**config.mk**
```make
export PLATFORM = asap7
export DESIGN_NAME = bus_sync_scheduler
export DESIGN_NICKNAME = d
export VERILOG_FILES = /design/src/rtl/bus_sync_scheduler.sv
export SDC_FILE = /design/constraint.sdc
export NUM_CORES = 1
export LEC_CHECK = 0
export ABC_AREA = 1
export BUFFER_PORTS_ARGS = -buffer_cell BUFx3_ASAP7_75t_R
export CAP_MARGIN = 25
export CORE_MARGIN = 1
export CORE_UTILIZATION = 23
export CORNER = WC
export DETAILED_ROUTE_END_ITERATION = 6
export PLACE_DENSITY = 0.42
export SLEW_MARGIN = 20
export SYNTH_ARGS = -nofsm -noshare
export SYNTH_HDL_FRONTEND = slang
export SYNTH_SLANG_ARGS = --single-unit
```
**constraint.sdc**
```tcl
# times in ps, capacitances in fF
create_clock -name CLK -period 540 [get_ports CLK]
set_input_delay 108 -clock CLK [delete_from_list [all_inputs] [get_ports CLK]]
set_output_delay 108 -clock CLK [all_outputs]
set_load 1 [all_outputs]
```
**src/rtl/bus_sync_scheduler.sv**
```systemverilog
// bus_sync_scheduler
//   Source-domain front end for a 2-FF bus synchroniser. Several requesters
//   share one unsync_bus/bus_enable crossing. A round-robin arbiter picks one
//   word at a time. The word is held with bus_enable high for HOLD_CYCLES,
//   then held with bus_enable low for GAP_CYCLES. The destination therefore
//   always sees a clean enable edge over stable data.
//
// Ports
//   CLK         in   source-domain clock, rising edge
//   RST         in   synchronous active-high reset
//   req_valid   in   [NUM_REQ]            per-requester word pending
//   req_data    in   [NUM_REQ*BUS_WIDTH]  packed words, requester i at [i*BUS_WIDTH +: BUS_WIDTH]
//   req_ready   out  [NUM_REQ]            combinational one-hot accept (IDLE only)
//   unsync_bus  out  [BUS_WIDTH]          registered word toward synchroniser
//   bus_enable  out                       registered enable toward synchroniser
//   grant_id    out  [$clog2(NUM_REQ)]    requester owning current/last transfer
//   busy        out                       high whenever a transfer is in HOLD or GAP
module bus_sync_scheduler #(
    parameter int NUM_REQ     = 4,
    parameter int BUS_WIDTH   = 8,
    parameter int HOLD_CYCLES = 4,
    parameter int GAP_CYCLES  = 4
) (
    input  logic                         CLK,
    input  logic                         RST,
    input  logic [NUM_REQ-1:0]           req_valid,
    input  logic [NUM_REQ*BUS_WIDTH-1:0] req_data,
    output logic [NUM_REQ-1:0]           req_ready,
    output logic [BUS_WIDTH-1:0]         unsync_bus,
    output logic                         bus_enable,
    output logic [$clog2(NUM_REQ)-1:0]   grant_id,
    output logic                         busy
);

    localparam int GW   = $clog2(NUM_REQ);
    localparam int CMAX = (HOLD_CYCLES > GAP_CYCLES) ? HOLD_CYCLES : GAP_CYCLES;
    localparam int CW   = $clog2(CMAX + 1);

    localparam logic [CW-1:0] HOLD_LAST = CW'(HOLD_CYCLES - 1);
    localparam logic [CW-1:0] GAP_LAST  = CW'(GAP_CYCLES - 1);
    localparam logic [GW-1:0] LAST_INIT = GW'(NUM_REQ - 1);

    typedef enum logic [1:0] {
        S_IDLE,
        S_HOLD,
        S_GAP
    } state_t;

    state_t                 state, state_nxt;
    logic [CW-1:0]          cnt, cnt_nxt;
    logic [GW-1:0]          last_grant, last_grant_nxt;
    logic [BUS_WIDTH-1:0]   bus_nxt;
    logic                   be_nxt;
    logic [GW-1:0]          grant_nxt;
    logic                   busy_nxt;

    logic [BUS_WIDTH-1:0]   words [NUM_REQ];
    logic                   win_found;
    logic [GW-1:0]          win_idx;
    logic                   accept;

    for (genvar g = 0; g < NUM_REQ; g++) begin : g_words
        assign words[g] = req_data[g*BUS_WIDTH +: BUS_WIDTH];
    end

    // Round-robin search starting just after the previous winner.
    always_comb begin
        int unsigned cand;
        win_found = 1'b0;
        win_idx   = '0;
        cand      = 0;
        for (int unsigned k = 1; k <= NUM_REQ; k++) begin
            cand = (int'(last_grant) + k) % NUM_REQ;
            if (!win_found && req_valid[GW'(cand)]) begin
                win_found = 1'b1;
                win_idx   = GW'(cand);
            end
        end
    end

    // Ready is gated by RST so no handshake is claimed on an edge where
    // reset wins over the accept.
    assign accept = (state == S_IDLE) && win_found && !RST;

    always_comb begin
        req_ready = '0;
        if (accept) begin
            req_ready = NUM_REQ'(1) << win_idx;
        end
    end

    always_comb begin
        state_nxt      = state;
        cnt_nxt        = cnt;
        last_grant_nxt = last_grant;
        bus_nxt        = unsync_bus;
        be_nxt         = bus_enable;
        grant_nxt      = grant_id;
        busy_nxt       = busy;
        case (state)
            S_IDLE: begin
                if (accept) begin
                    bus_nxt        = words[win_idx];
                    be_nxt         = 1'b1;
                    grant_nxt      = win_idx;
                    last_grant_nxt = win_idx;
                    busy_nxt       = 1'b1;
                    cnt_nxt        = '0;
                    state_nxt      = S_HOLD;
                end
            end
            S_HOLD: begin
                if (cnt == HOLD_LAST) begin
                    be_nxt    = 1'b0;
                    cnt_nxt   = '0;
                    state_nxt = S_GAP;
                end else begin
                    cnt_nxt = cnt + CW'(1);
                end
            end
            S_GAP: begin
                if (cnt == GAP_LAST) begin
                    busy_nxt  = 1'b0;
                    cnt_nxt   = '0;
                    state_nxt = S_IDLE;
                end else begin
                    cnt_nxt = cnt + CW'(1);
                end
            end
            default: begin
                state_nxt = S_IDLE;
                cnt_nxt   = '0;
                be_nxt    = 1'b0;
                busy_nxt  = 1'b0;
            end
        endcase
    end

    always_ff @(posedge CLK) begin
        if (RST) begin
            state      <= S_IDLE;
            cnt        <= '0;
            last_grant <= LAST_INIT;
            unsync_bus <= '0;
            bus_enable <= 1'b0;
            grant_id   <= '0;
            busy       <= 1'b0;
        end else begin
            state      <= state_nxt;
            cnt        <= cnt_nxt;
            last_grant <= last_grant_nxt;
            unsync_bus <= bus_nxt;
            bus_enable <= be_nxt;
            grant_id   <= grant_nxt;
            busy       <= busy_nxt;
        end
    end

endmodule
```
==> summary.md, run 1 <==
| Metric | Value |
|---|---|
| Status | `complete, but fails checks` |
| Failing checks | `negative setup slack` |
| Synth Instances | `229` |
| Worst Path Arrival | `502 ps` |
| Dpl hpwl | `499 µm` |
| Crit Path Class | `register to primary output` |
| Via count | `2087` |
| Final WL | `616 µm` |
| Global route overflow | `0` |
| Die Area | `161 µm²` |
| Mapped cell area | `26.2 µm²` |
| Core Rows | `39` |
| Vias per inst | `5.32` |
| CTS Root Cell | `BUFx4` |
| Mean area per synthesized cell | `0.115 µm²` |
| First-pass GRT wire length | `1000 µm` |
| Core footprint | `112 µm²` |
| Critical Path RT | `432 ps` |
| Combinational share of power | `79.7%` |
| Worst slew margin | `67.5%` |
| Max-Cap Viols | `0` |
| Pre-CTS setup slack | `-0.393 ps` |
| Library cells used by synthesis | `31` |
| Register area share after synthesis | `21.1%` |
| RD Place Congestion | `0.528` |
| Worst-Skew Late Latency | `76 ps` |
| Area grow syn2layout | `35.5%` |
| CTS Buffer Depth | `2` |
| Setup TNS | `-263 ps` |
| DRT antenna net count | `0` |
| # fillers | `594` |
| Slew @ Worst Pin | `104 ps` |
| Diodes inserted | `0` |
| Fraction of layout cells with a size suffix above 1 | `42.7%` |
| Largest net degree at the start of global routing | `14` |
| Layout Skew | `5.61 ps` |
| I/O pin count | `54` |
| RSZ-0062 raised after global routing | `true` |
| Register bit total from synthesis | `19` |
| Crit end category | `primary output` |
| CTS clk-pin slew, worst paths | `37 ps` |
| PortBufs | `53` |
| 1st-pass router iterations | `3` |
| Final setup vio count | `4` |
| Hold Path Class | `primary input to register` |
| Non-filler cells, final | `392` |
| Post-route worst setup slack | `-69.5 ps` |
| Clk pwr share | `4.9%` |
| Initial cell density of the core | `23.4%` |
| Crit path max fanout | `6` |
| Placed insts | `368` |
| Fmax | `1640 MHz` |
| Worst Setup Start Kind | `register` |
| Vias in the first global route | `2164` |
| Switch share | `49.5%` |
| Chip width | `12.7 µm` |
| DRT iter0 DRCs | `26` |
| H-tree Lvls | `1` |
| Hold buffer count at cts | `0` |
| Total GRT Usage | `4.84%` |
| Nets | `353` |
| Routed WL per cell | `1.57 µm` |
| # DRC | `0` |
| CTS buffer count | `3` |
| Final count of hold timing violations | `0` |
| Peak supply drop | `2920 µV` |
| Power share of the sequential group | `15.4%` |
| Pwr dens | `11600 nW/µm²` |
| Internal | `0.208 mW` |
| NetSw | `0.205 mW` |
| Syn_nets | `267` |
| CTS tree | `built` |
| DIE HEIGHT | `12.7 µm` |
| Lkg Pwr | `426 nW` |
| Final period util | `113%` |
| Period minus WS final | `610 ps` |
| Synth warnings | `1` |
| Max Slew Vio Count | `0` |
| Clk sinks | `19` |
[sequential cells by signal, indices dropped and copies added, names as in the netlist]
name	count
busy	1
cnt	3
state	2
bus_enable	1
last_grant	2
unsync_bus	8
grant_id	2
[power groups by stage]
stage | Sequential [mW] | Combinational, mW | Clock, mW
2_1_floorplan | 0.0637 | 0.249 | 0
3_3_place_gp | 0.0650 | 0.301 | 0
3_5_place_dp | 0.0651 | 0.300 | 0
4_1_cts | 0.0638 | 0.326 | 0.0206
5_1_grt | 0.0646 | 0.348 | 0.0217
6_report | 0.0637 | 0.330 | 0.0202
[synthesized netlist by cell type]
| cell | n | area (µm²) |
|---|---|---|
| AND2x2 | 4 | 0.350 |
| AND2x6 | 1 | 0.175 |
| AND3x1 | 9 | 0.787 |
| AO21x1 | 18 | 1.57 |
| AO21x2 | 1 | 0.102 |
| AOI21x1 | 30 | 3.50 |
| AOI22x1 | 1 | 0.146 |
| BUFx12f | 2 | 0.525 |
| BUFx2 | 4 | 0.292 |
| BUFx3 | 1 | 0.0875 |
| BUFx4f | 1 | 0.117 |
| BUFx6f | 2 | 0.292 |
| DFFHQNx1 | 19 | 5.54 |
| INVx1 | 26 | 1.14 |
| INVx2 | 4 | 0.233 |
| INVx4 | 1 | 0.0875 |
| INVx8 | 1 | 0.146 |
| NAND2x1 | 28 | 2.45 |
| NAND2x2 | 7 | 1.02 |
| NAND3x1 | 6 | 0.962 |
| NOR2x1 | 31 | 2.71 |
| NOR2x2 | 9 | 1.31 |
| OA211x2 | 2 | 0.233 |
| OA21x2 | 2 | 0.204 |
| OA22x2 | 1 | 0.146 |
| OAI21x1 | 13 | 1.52 |
| OAI22x1 | 1 | 0.146 |
| OR2x2 | 1 | 0.0875 |
| OR3x1 | 1 | 0.0875 |
| OR4x1 | 1 | 0.102 |
| XOR2x2 | 1 | 0.160 |
[critical path: stages (launching register included)]
cell,delay (ps)
DFFHQNx1,100
BUFx6f,46
BUFx6f,31
NOR2x1,23
NOR2x2,29
NAND2x2,27
NOR2x1,22
NAND2x1,34
NAND2x2,23
NAND2x2,22
AND3x1,39
BUFx3,28
[worst paths after layout]
kind,from,to,slack [ps],depth (start not counted)
max reg2reg,last_grant[0],unsync_bus[0],16,14
max,last_grant[0],req_ready[2],-70,11
min,RST,unsync_bus[3],63,2
min reg2reg,cnt[2],cnt[2],103,2
[layer usage]
layer / up-vias / global-route usage [%] / wire [µm]
M5: 0 / 1.09 / 21
M7: - / 0 / 0
M1: 905 / - / -
M3: 82 / 9.60 / 293
M2: 1077 / 10.1 / 241
M6: 0 / 0 / 0
M4: 23 / 2.85 / 60
[cell families after synthesis]
group,synth area share (%)
flops,21.1
xor+xnor,0.611
compound gates,28.8
simple gates,38.3
buf+inv,11.1
[timing repair]
| item | CTS | global route |
|---|---|---|
| gates cloned | 1 | 0 |
| setup buffers | 14 | 5 |
| resized for setup | 6 | 3 |
| endpoints found under the setup margin | 4 | 5 |
| pin swaps | 15 | 6 |
[final cells by class]
type | instances | area [µm²] | share of cell area (%)
Sequential cell | 19 | 5.54 | 15.6
Inverter | 32 | 1.62 | 4.55
Clock buffer | 4 | 0.379 | 1.07
Multi-Input combinational cell | 168 | 18.1 | 50.9
Timing Repair Buffer | 91 | 7.65 | 21.5
Tap cell | 78 | 2.27 | 6.40
[stage by stage]
| step | hold WS (ps) | area (µm²) | util, % | total power [mW] |
|---|---|---|---|---|
| 6_report | 62.6 | 35.5 | 31.7 | 0.414 |
| 4_1_cts | 64.7 | 35.1 | 31.4 | 0.410 |
| 2_1_floorplan | 95.3 | 26.2 | - | 0.313 |
| 5_1_grt | 65.8 | 35.5 | 31.7 | 0.434 |
| 3_3_place_gp | 103 | 33.2 | 29.7 | 0.366 |
| 3_5_place_dp | 103 | 33.2 | 29.7 | 0.365 |
[placed cells by master (no fill, tap or decap), types with 2 or more instances in the layout]
cell | synthesis | routed
AO21x1 | 18 | 18
AND3x1 | 9 | 9
OAI21x1 | 13 | 13
AOI21x1 | 30 | 30
NAND3x1 | 6 | 5
INVx1 | 26 | 26
BUFx2 | 4 | 32
OA211x2 | 2 | 2
BUFx4 | 0 | 3
BUFx3 | 1 | 57
BUFx6f | 2 | 2
NAND2x2 | 7 | 10
NOR2x1 | 31 | 31
OA21x2 | 2 | 2
INVx2 | 4 | 3
AND2x2 | 4 | 4
NOR2x2 | 9 | 9
DFFHQNx1 | 19 | 19
NAND2x1 | 28 | 25
No activity file was read; power rests on OpenSTA's default activity.
==> run 2, diff against run 1 <==
CORE_UTILIZATION = 40   (was 23)
PLACE_DENSITY = 0.63   (was 0.42)
clock period = 720 ps   (was 540 ps; I/O delays follow)
==> run 2 against run 1 <==
Net effect: the run now ends clean; register-to-register slack improved by 140 ps; final cell count fell by 13%; global-route usage rose by 1.9 points; critical endpoint is now req_ready[3]; highest routed layer unchanged.
==> summary.md, run 2 (synthesis results as in run 1) <==
| Metric | Value |
|---|---|
| Fmax | `1440 MHz` |
| Final period util | `96.4%` |
| Post-route worst setup slack | `26.1 ps (+95.6 ps)` |
| Vias in the first global route | `2014 (-6.9%)` |
| Max reg flops | `8 (unchanged)` |
| Routed wl M3 | `234 µm (-20%)` |
| Status | `complete, no violations` |
| DRT antenna net count | `0 (unchanged)` |
| Worst Setup Start Kind | `register` |
| Pwr dens | `8480 nW/µm² (-27%)` |
| Period minus WS final | `694 ps` |
| Largest net degree at the start of global routing | `18 (+4)` |
| First-pass GRT wire length | `870 µm (-13%)` |
| Hold buffer count at cts | `0 (unchanged)` |
| Critical Path RT | `576 ps (+144 ps)` |
| Max-Cap Viols | `0 (unchanged)` |
| Pre-CTS setup slack | `66.9 ps (+67.3 ps)` |
| Via count | `1974 (-5.4%)` |
| # DRC | `0 (unchanged)` |
| PortBufs | `53 (unchanged)` |
| Slew @ Worst Pin | `149 ps (+44.9 ps)` |
| Diodes inserted | `0 (unchanged)` |
| Routed WL per cell | `1.51 µm (-3.6%)` |
| CTS Buffer Depth | `2 (unchanged)` |
| Worst Path Arrival | `550 ps (+48 ps)` |
| I/O pin count | `54 (unchanged)` |
| Dpl hpwl | `434 µm (-13%)` |
| Worst slew margin | `53.4% (-14 points)` |
| Crit path max fanout | `17 (+11)` |
| Placed insts | `334 (-9.2%)` |
| Fraction of layout cells with a size suffix above 1 | `34.8% (-7.9 points)` |
| Global route overflow | `0 (unchanged)` |
| 1st-pass router iterations | `2 (-1)` |
| Final count of hold timing violations | `0 (unchanged)` |
| DRT iter0 DRCs | `22 (-15%)` |
| Non-filler cells, final | `340 (-13%)` |
| CTS buffer count | `3 (unchanged)` |
| CTS clk-pin slew, worst paths | `57 ps (+20 ps)` |
| RD Place Congestion | `0.537 (+1.7%)` |
| Area grow syn2layout | `23.0%` |
| DRT M2 WL | `204 µm (-15%)` |
| CTS tree | `built` |
| Total GRT Usage | `6.69% (+1.9 points)` |
| Worst-Skew Late Latency | `71 ps (-5 ps)` |
| Core Rows | `29 (-26%)` |
| Hold Path Class | `primary input to register` |
| WHS | `98.4 ps (+35.8 ps)` |
| H-tree Lvls | `1 (unchanged)` |
| Vias per inst | `5.81 (+9.1%)` |
| Most common cell after layout, fill and taps aside | `BUFx3` |
| Crit Path Class | `register to primary output` |
| Biggest register | `unsync_bus` |
| Clk sinks | `19 (unchanged)` |
| Commonest non-fill, non-tap cells in the layout | `BUFx3 (53), NOR2x1 (31), AOI21x1 (30)` |
| CTS Root Cell | `BUFx2` |
| Max Slew Vio Count | `0 (unchanged)` |
| Final setup vio count | `0 (-4)` |
| Final WL | `515 µm (-16%)` |
| DR WL M4 | `55 µm (-8.3%)` |
| Crit end category | `primary output` |
| Setup TNS | `0 ps (+263 ps)` |
| Peak supply drop | `1970 µV (-33%)` |
| DIE HEIGHT | `10.1 µm (-20%)` |
| Layout Skew | `6.83 ps (+1.22 ps)` |
| Chip width | `10.1 µm (-20%)` |
| RSZ-0062 raised after global routing | `false` |
| Initial cell density of the core | `41.6% (+18 points)` |
| Lkg Pwr | `380 nW (-11%)` |
| Core footprint | `63.0 µm² (-44%)` |
| Top Registers | `unsync_bus x8, cnt x3` |
| Nets | `321 (-9.1%)` |
| Die Area | `102 µm² (-37%)` |
## run 2: cell types whose count changed in the layout (fill, tap and decap cells not counted), moves of 3 or more
cell / previous run / this run
BUFx4: 3 / 0
BUFx3: 57 / 53
NAND2x1: 25 / 28
BUFx2: 32 / 7
NAND2x2: 10 / 7
## run 2: critical path, cell delays in order, from the launching register on
cell and delay (ps):
DFFHQNx1 91, BUFx6f 48, XOR2x2 59, INVx2 18, NAND2x1 26, NAND2x2 36
NOR2x2 23, NAND2x2 36, INVx4 23, NOR2x2 35, AND3x1 48, BUFx3 27
## run 2: path summary, 6_finish.rpt
check,from,to,slack [ps],cells after the start
max,last_grant[0],req_ready[3],26,11
min,RST,state[1],98,2
max reg2reg,last_grant[0],unsync_bus[2],154,13
min reg2reg,unsync_bus[0],unsync_bus[0],102,2
## run 2: per-layer routing
| layer | track usage (%) | share of wire [%] |
|---|---|---|
| M2 | 14.1 | 40 |
| M3 | 13.0 | 45 |
| M4 | 4.10 | 11 |
| M5 | 1.52 | 3.7 |
| M6 | 0 | 0 |
| M7 | 0 | 0 |
## run 2: what timing repair did
action | in CTS | in global routing
gates resized for setup | 2 | 2
hold endpoints to repair | 0 | 0
pin swaps | 0 | 1
endpoints found under the setup margin | 2 | 2
setup buffers | 1 | 1
## run 2: final cells by class
type / instances / area, µm²
fill: 378 / 30.7
multi-input combinational: 168 / 17.8
sequential: 19 / 5.54
timing repair buffer: 59 / 5.22
tap: 58 / 1.69
inverter: 32 / 1.60
clock buffer: 4 / 0.423
## run 2: through the flow
step / total power [mW] / util [%] / cell area [µm²]
6_report: 0.274 / 51.2 / 32.3
5_1_grt: 0.287 / 51.2 / 32.3
4_1_cts: 0.274 / 51.0 / 32.1
3_5_place_dp: 0.256 / 50.1 / 31.6
3_3_place_gp: 0.255 / 50.1 / 31.6
2_1_floorplan: 0.234 / - / 26.2
## run 2: power breakdown
group | switching (mW) | total [mW] | internal, mW
clock network | 0.00823 | 0.0162 | 0.00792
logic | 0.127 | 0.210 | 0.0831
registers | 0.00549 | 0.0470 | 0.0415
total | 0.141 | 0.274 | 0.132
==> run 3, diff against run 2 <==
CORE_UTILIZATION = 30   (was 40)
PLACE_DENSITY = 0.51   (was 0.63)
==> run 3 against run 2 <==
Net effect: first-iteration DRC count did not move; sequential cell count did not move; global-route usage is 1.1 points lower; critical path type unchanged; sequential share of layout area is 0.062 points lower; design area is 0.36% higher; hold slack worse by 2.1 ps; highest routed layer unchanged; power is 0.68% lower.
==> summary.md, run 3 (synthesis results as in run 1) <==
| Metric | Value |
|---|---|
| Post-route worst setup slack | `18.2 ps (-7.90 ps)` |
| Dpl cell area | `31.8 µm² (+0.92%)` |
| # DRC | `0 (unchanged)` |
| DRT iter0 DRCs | `22 (unchanged)` |
| Total GRT Usage | `5.61% (-1.1 points)` |
| NetSw | `0.141 mW (+0.52%)` |
| Via count | `1953 (-1.1%)` |
| Routed WL per cell | `1.59 µm (+5.2%)` |
| DRT M2 WL | `221 µm (+8.3%)` |
| Most common cell after layout, fill and taps aside | `BUFx3` |
| DIE HEIGHT | `11.4 µm (+12%)` |
| Register area | `5.54 µm² (unchanged)` |
| Peak supply drop | `2250 µV (+14%)` |
| Critical Path RT | `576 ps (about the same)` |
| Worst-Skew Late Latency | `71 ps (about the same)` |
| Internal | `0.130 mW (-2.0%)` |
| Final setup vio count | `0 (unchanged)` |
| First-pass GRT wire length | `916 µm (+5.3%)` |
| Power share of the sequential group | `17.3% (about the same)` |
| Max reg flops | `8 (unchanged)` |
| Layout Skew | `6.87 ps (+0.0349 ps)` |
| Worst slew margin | `54.9% (+1.5 points)` |
| CTS Root Cell | `BUFx2` |
| Top layer in use | `M5` |
| Hold Path Class | `primary input to register` |
| # fillers | `468 (+24%)` |
| Pre-CTS setup slack | `84.6 ps (+17.7 ps)` |
| CTS Buffer Depth | `2 (unchanged)` |
| Switch share | `52.1% (+0.62 points)` |
| Setup TNS | `0 ps (unchanged)` |
| Routed wl M3 | `262 µm (+12%)` |
| Biggest register | `unsync_bus` |
| 1st-pass router iterations | `3 (+1)` |
| Pwr dens | `8390 nW/µm² (-1.0%)` |
| Diodes inserted | `0 (unchanged)` |
| Dpl hpwl | `459 µm (+5.6%)` |
| CTS buffer count | `3 (unchanged)` |
| Largest net degree at the start of global routing | `18 (unchanged)` |
| RSZ-0062 raised after global routing | `false` |
| Initial cell density of the core | `30.8% (-11 points)` |
| Fmax | `1420 MHz (-1.1%)` |
| Vias in the first global route | `2034 (+0.99%)` |
| DR WL M4 | `53 µm (-3.6%)` |
| Die Area | `129 µm² (+26%)` |
| I/O pin count | `54 (unchanged)` |
| RD Place Congestion | `0.538 (+0.15%)` |
| Crit path max fanout | `17 (unchanged)` |
| Crit end category | `primary output` |
| Clk pwr share | `6.0% (about the same)` |
| Vias per inst | `5.60 (-3.6%)` |
| DRT antenna net count | `0 (unchanged)` |
| Final WL | `556 µm (+8.0%)` |
| Placed insts | `344 (+3.0%)` |
| PortBufs | `53 (unchanged)` |
| Combinational share of power | `76.7% (-0.2 points)` |
| Max-Cap Viols | `0 (unchanged)` |
| Worst Path Arrival | `558 ps (+8 ps)` |
| Slew @ Worst Pin | `144 ps (-4.78 ps)` |
| Area grow syn2layout | `23.4%` |
| Lkg Pwr | `377 nW (-1.0%)` |
| Core Rows | `34 (+17%)` |
| Nets | `320 (-0.31%)` |
| Area occupied by multi-input gates | `17.8 µm² (unchanged)` |
| Commonest non-fill, non-tap cells in the layout | `BUFx3 (53), NOR2x1 (31), AOI21x1 (30)` |
| Top Registers | `unsync_bus x8, cnt x3` |
| Design Area, Final | `32.4 µm² (+0.36%)` |
| Non-filler cells, final | `349 (+2.6%)` |
| Fraction of layout cells with a size suffix above 1 | `34.5% (-0.23 points)` |
| CTS tree | `built` |
| CTS clk-pin slew, worst paths | `59 ps (+2 ps)` |
| Crit Path Class | `register to primary output` |
| Clk sinks | `19 (unchanged)` |
| Final period util | `97.5% (+1.1 points)` |
| Global route overflow | `0 (unchanged)` |
| Period minus WS final | `702 ps (+7.90 ps)` |
| Final count of hold timing violations | `0 (unchanged)` |
| Max Slew Vio Count | `0 (unchanged)` |
| Chip width | `11.4 µm (+12%)` |
| Core footprint | `85.3 µm² (+35%)` |
| Status | `complete, no violations` |
| Worst Setup Start Kind | `register` |
| H-tree Lvls | `1 (unchanged)` |
-- run 3: cell count changes in the layout (fill, tap and decap cells not counted) --
| cell | delta |
|---|---|
| BUFx5 | +1 |
| BUFx6f | -2 |
-- run 3: path summary, 6_finish.rpt --
path,cells past startpoint,slack (ps),startpoint,to
min reg2reg,2,101,unsync_bus[0],unsync_bus[0]
max reg2reg,11,166,last_grant[0],unsync_bus[1]
max,10,18,last_grant[0],req_ready[3]
min,2,96,RST,unsync_bus[4]
-- run 3: power by group through the flow --
stage,Sequential [mW],Combinational [mW],Clock (mW)
3_5_place_dp,0.0482,0.209,0
4_1_cts,0.0470,0.210,0.0166
6_report,0.0469,0.208,0.0164
2_1_floorplan,0.0478,0.187,0
5_1_grt,0.0475,0.220,0.0171
3_3_place_gp,0.0483,0.209,0
-- run 3: what timing repair did --
item,in CTS,in global routing
resized for setup,1,2
hold buffers,0,0
endpoints found under the setup margin,1,3
cloned,0,0
endpoints found under the hold margin,0,0
setup buffers,1,0
-- run 3: layer usage --
layer / track usage, % / vias to the layer above
M1: - / 840
M2: 12.0 / 1002
M3: 11.0 / 81
M4: 2.86 / 30
M5: 1.43 / 0
M6: 0 / 0
M7: 0 / -
-- run 3: layout make-up --
| type | instances | share of cell area [%] |
|---|---|---|
| inverter | 32 | 4.95 |
| sequential | 19 | 17.1 |
| clock buffer | 4 | 1.31 |
| timing repair buffer | 58 | 15.6 |
| multi-input combinational | 168 | 54.9 |
| tap | 68 | 6.13 |
-- run 3: worst max-delay path, cell delays in order, from the launching register on --
cell	delay, ps
DFFHQNx1	85
BUFx5	61
XOR2x2	71
INVx2	18
NAND2x1	36
NAND2x2	32
OAI21x1	26
NOR2x1	39
NOR2x2	42
AND3x1	46
BUFx3	27
-- run 3: through the flow --
step	utilization (%)	total power [mW]	hold WS, ps
after CTS	37.9	0.274	98.8
final	38.0	0.272	96.3
after global placement	37.3	0.257	102
after floorplan	-	0.234	95.3
after detailed placement	37.3	0.257	102
after global routing	38.0	0.285	96.6
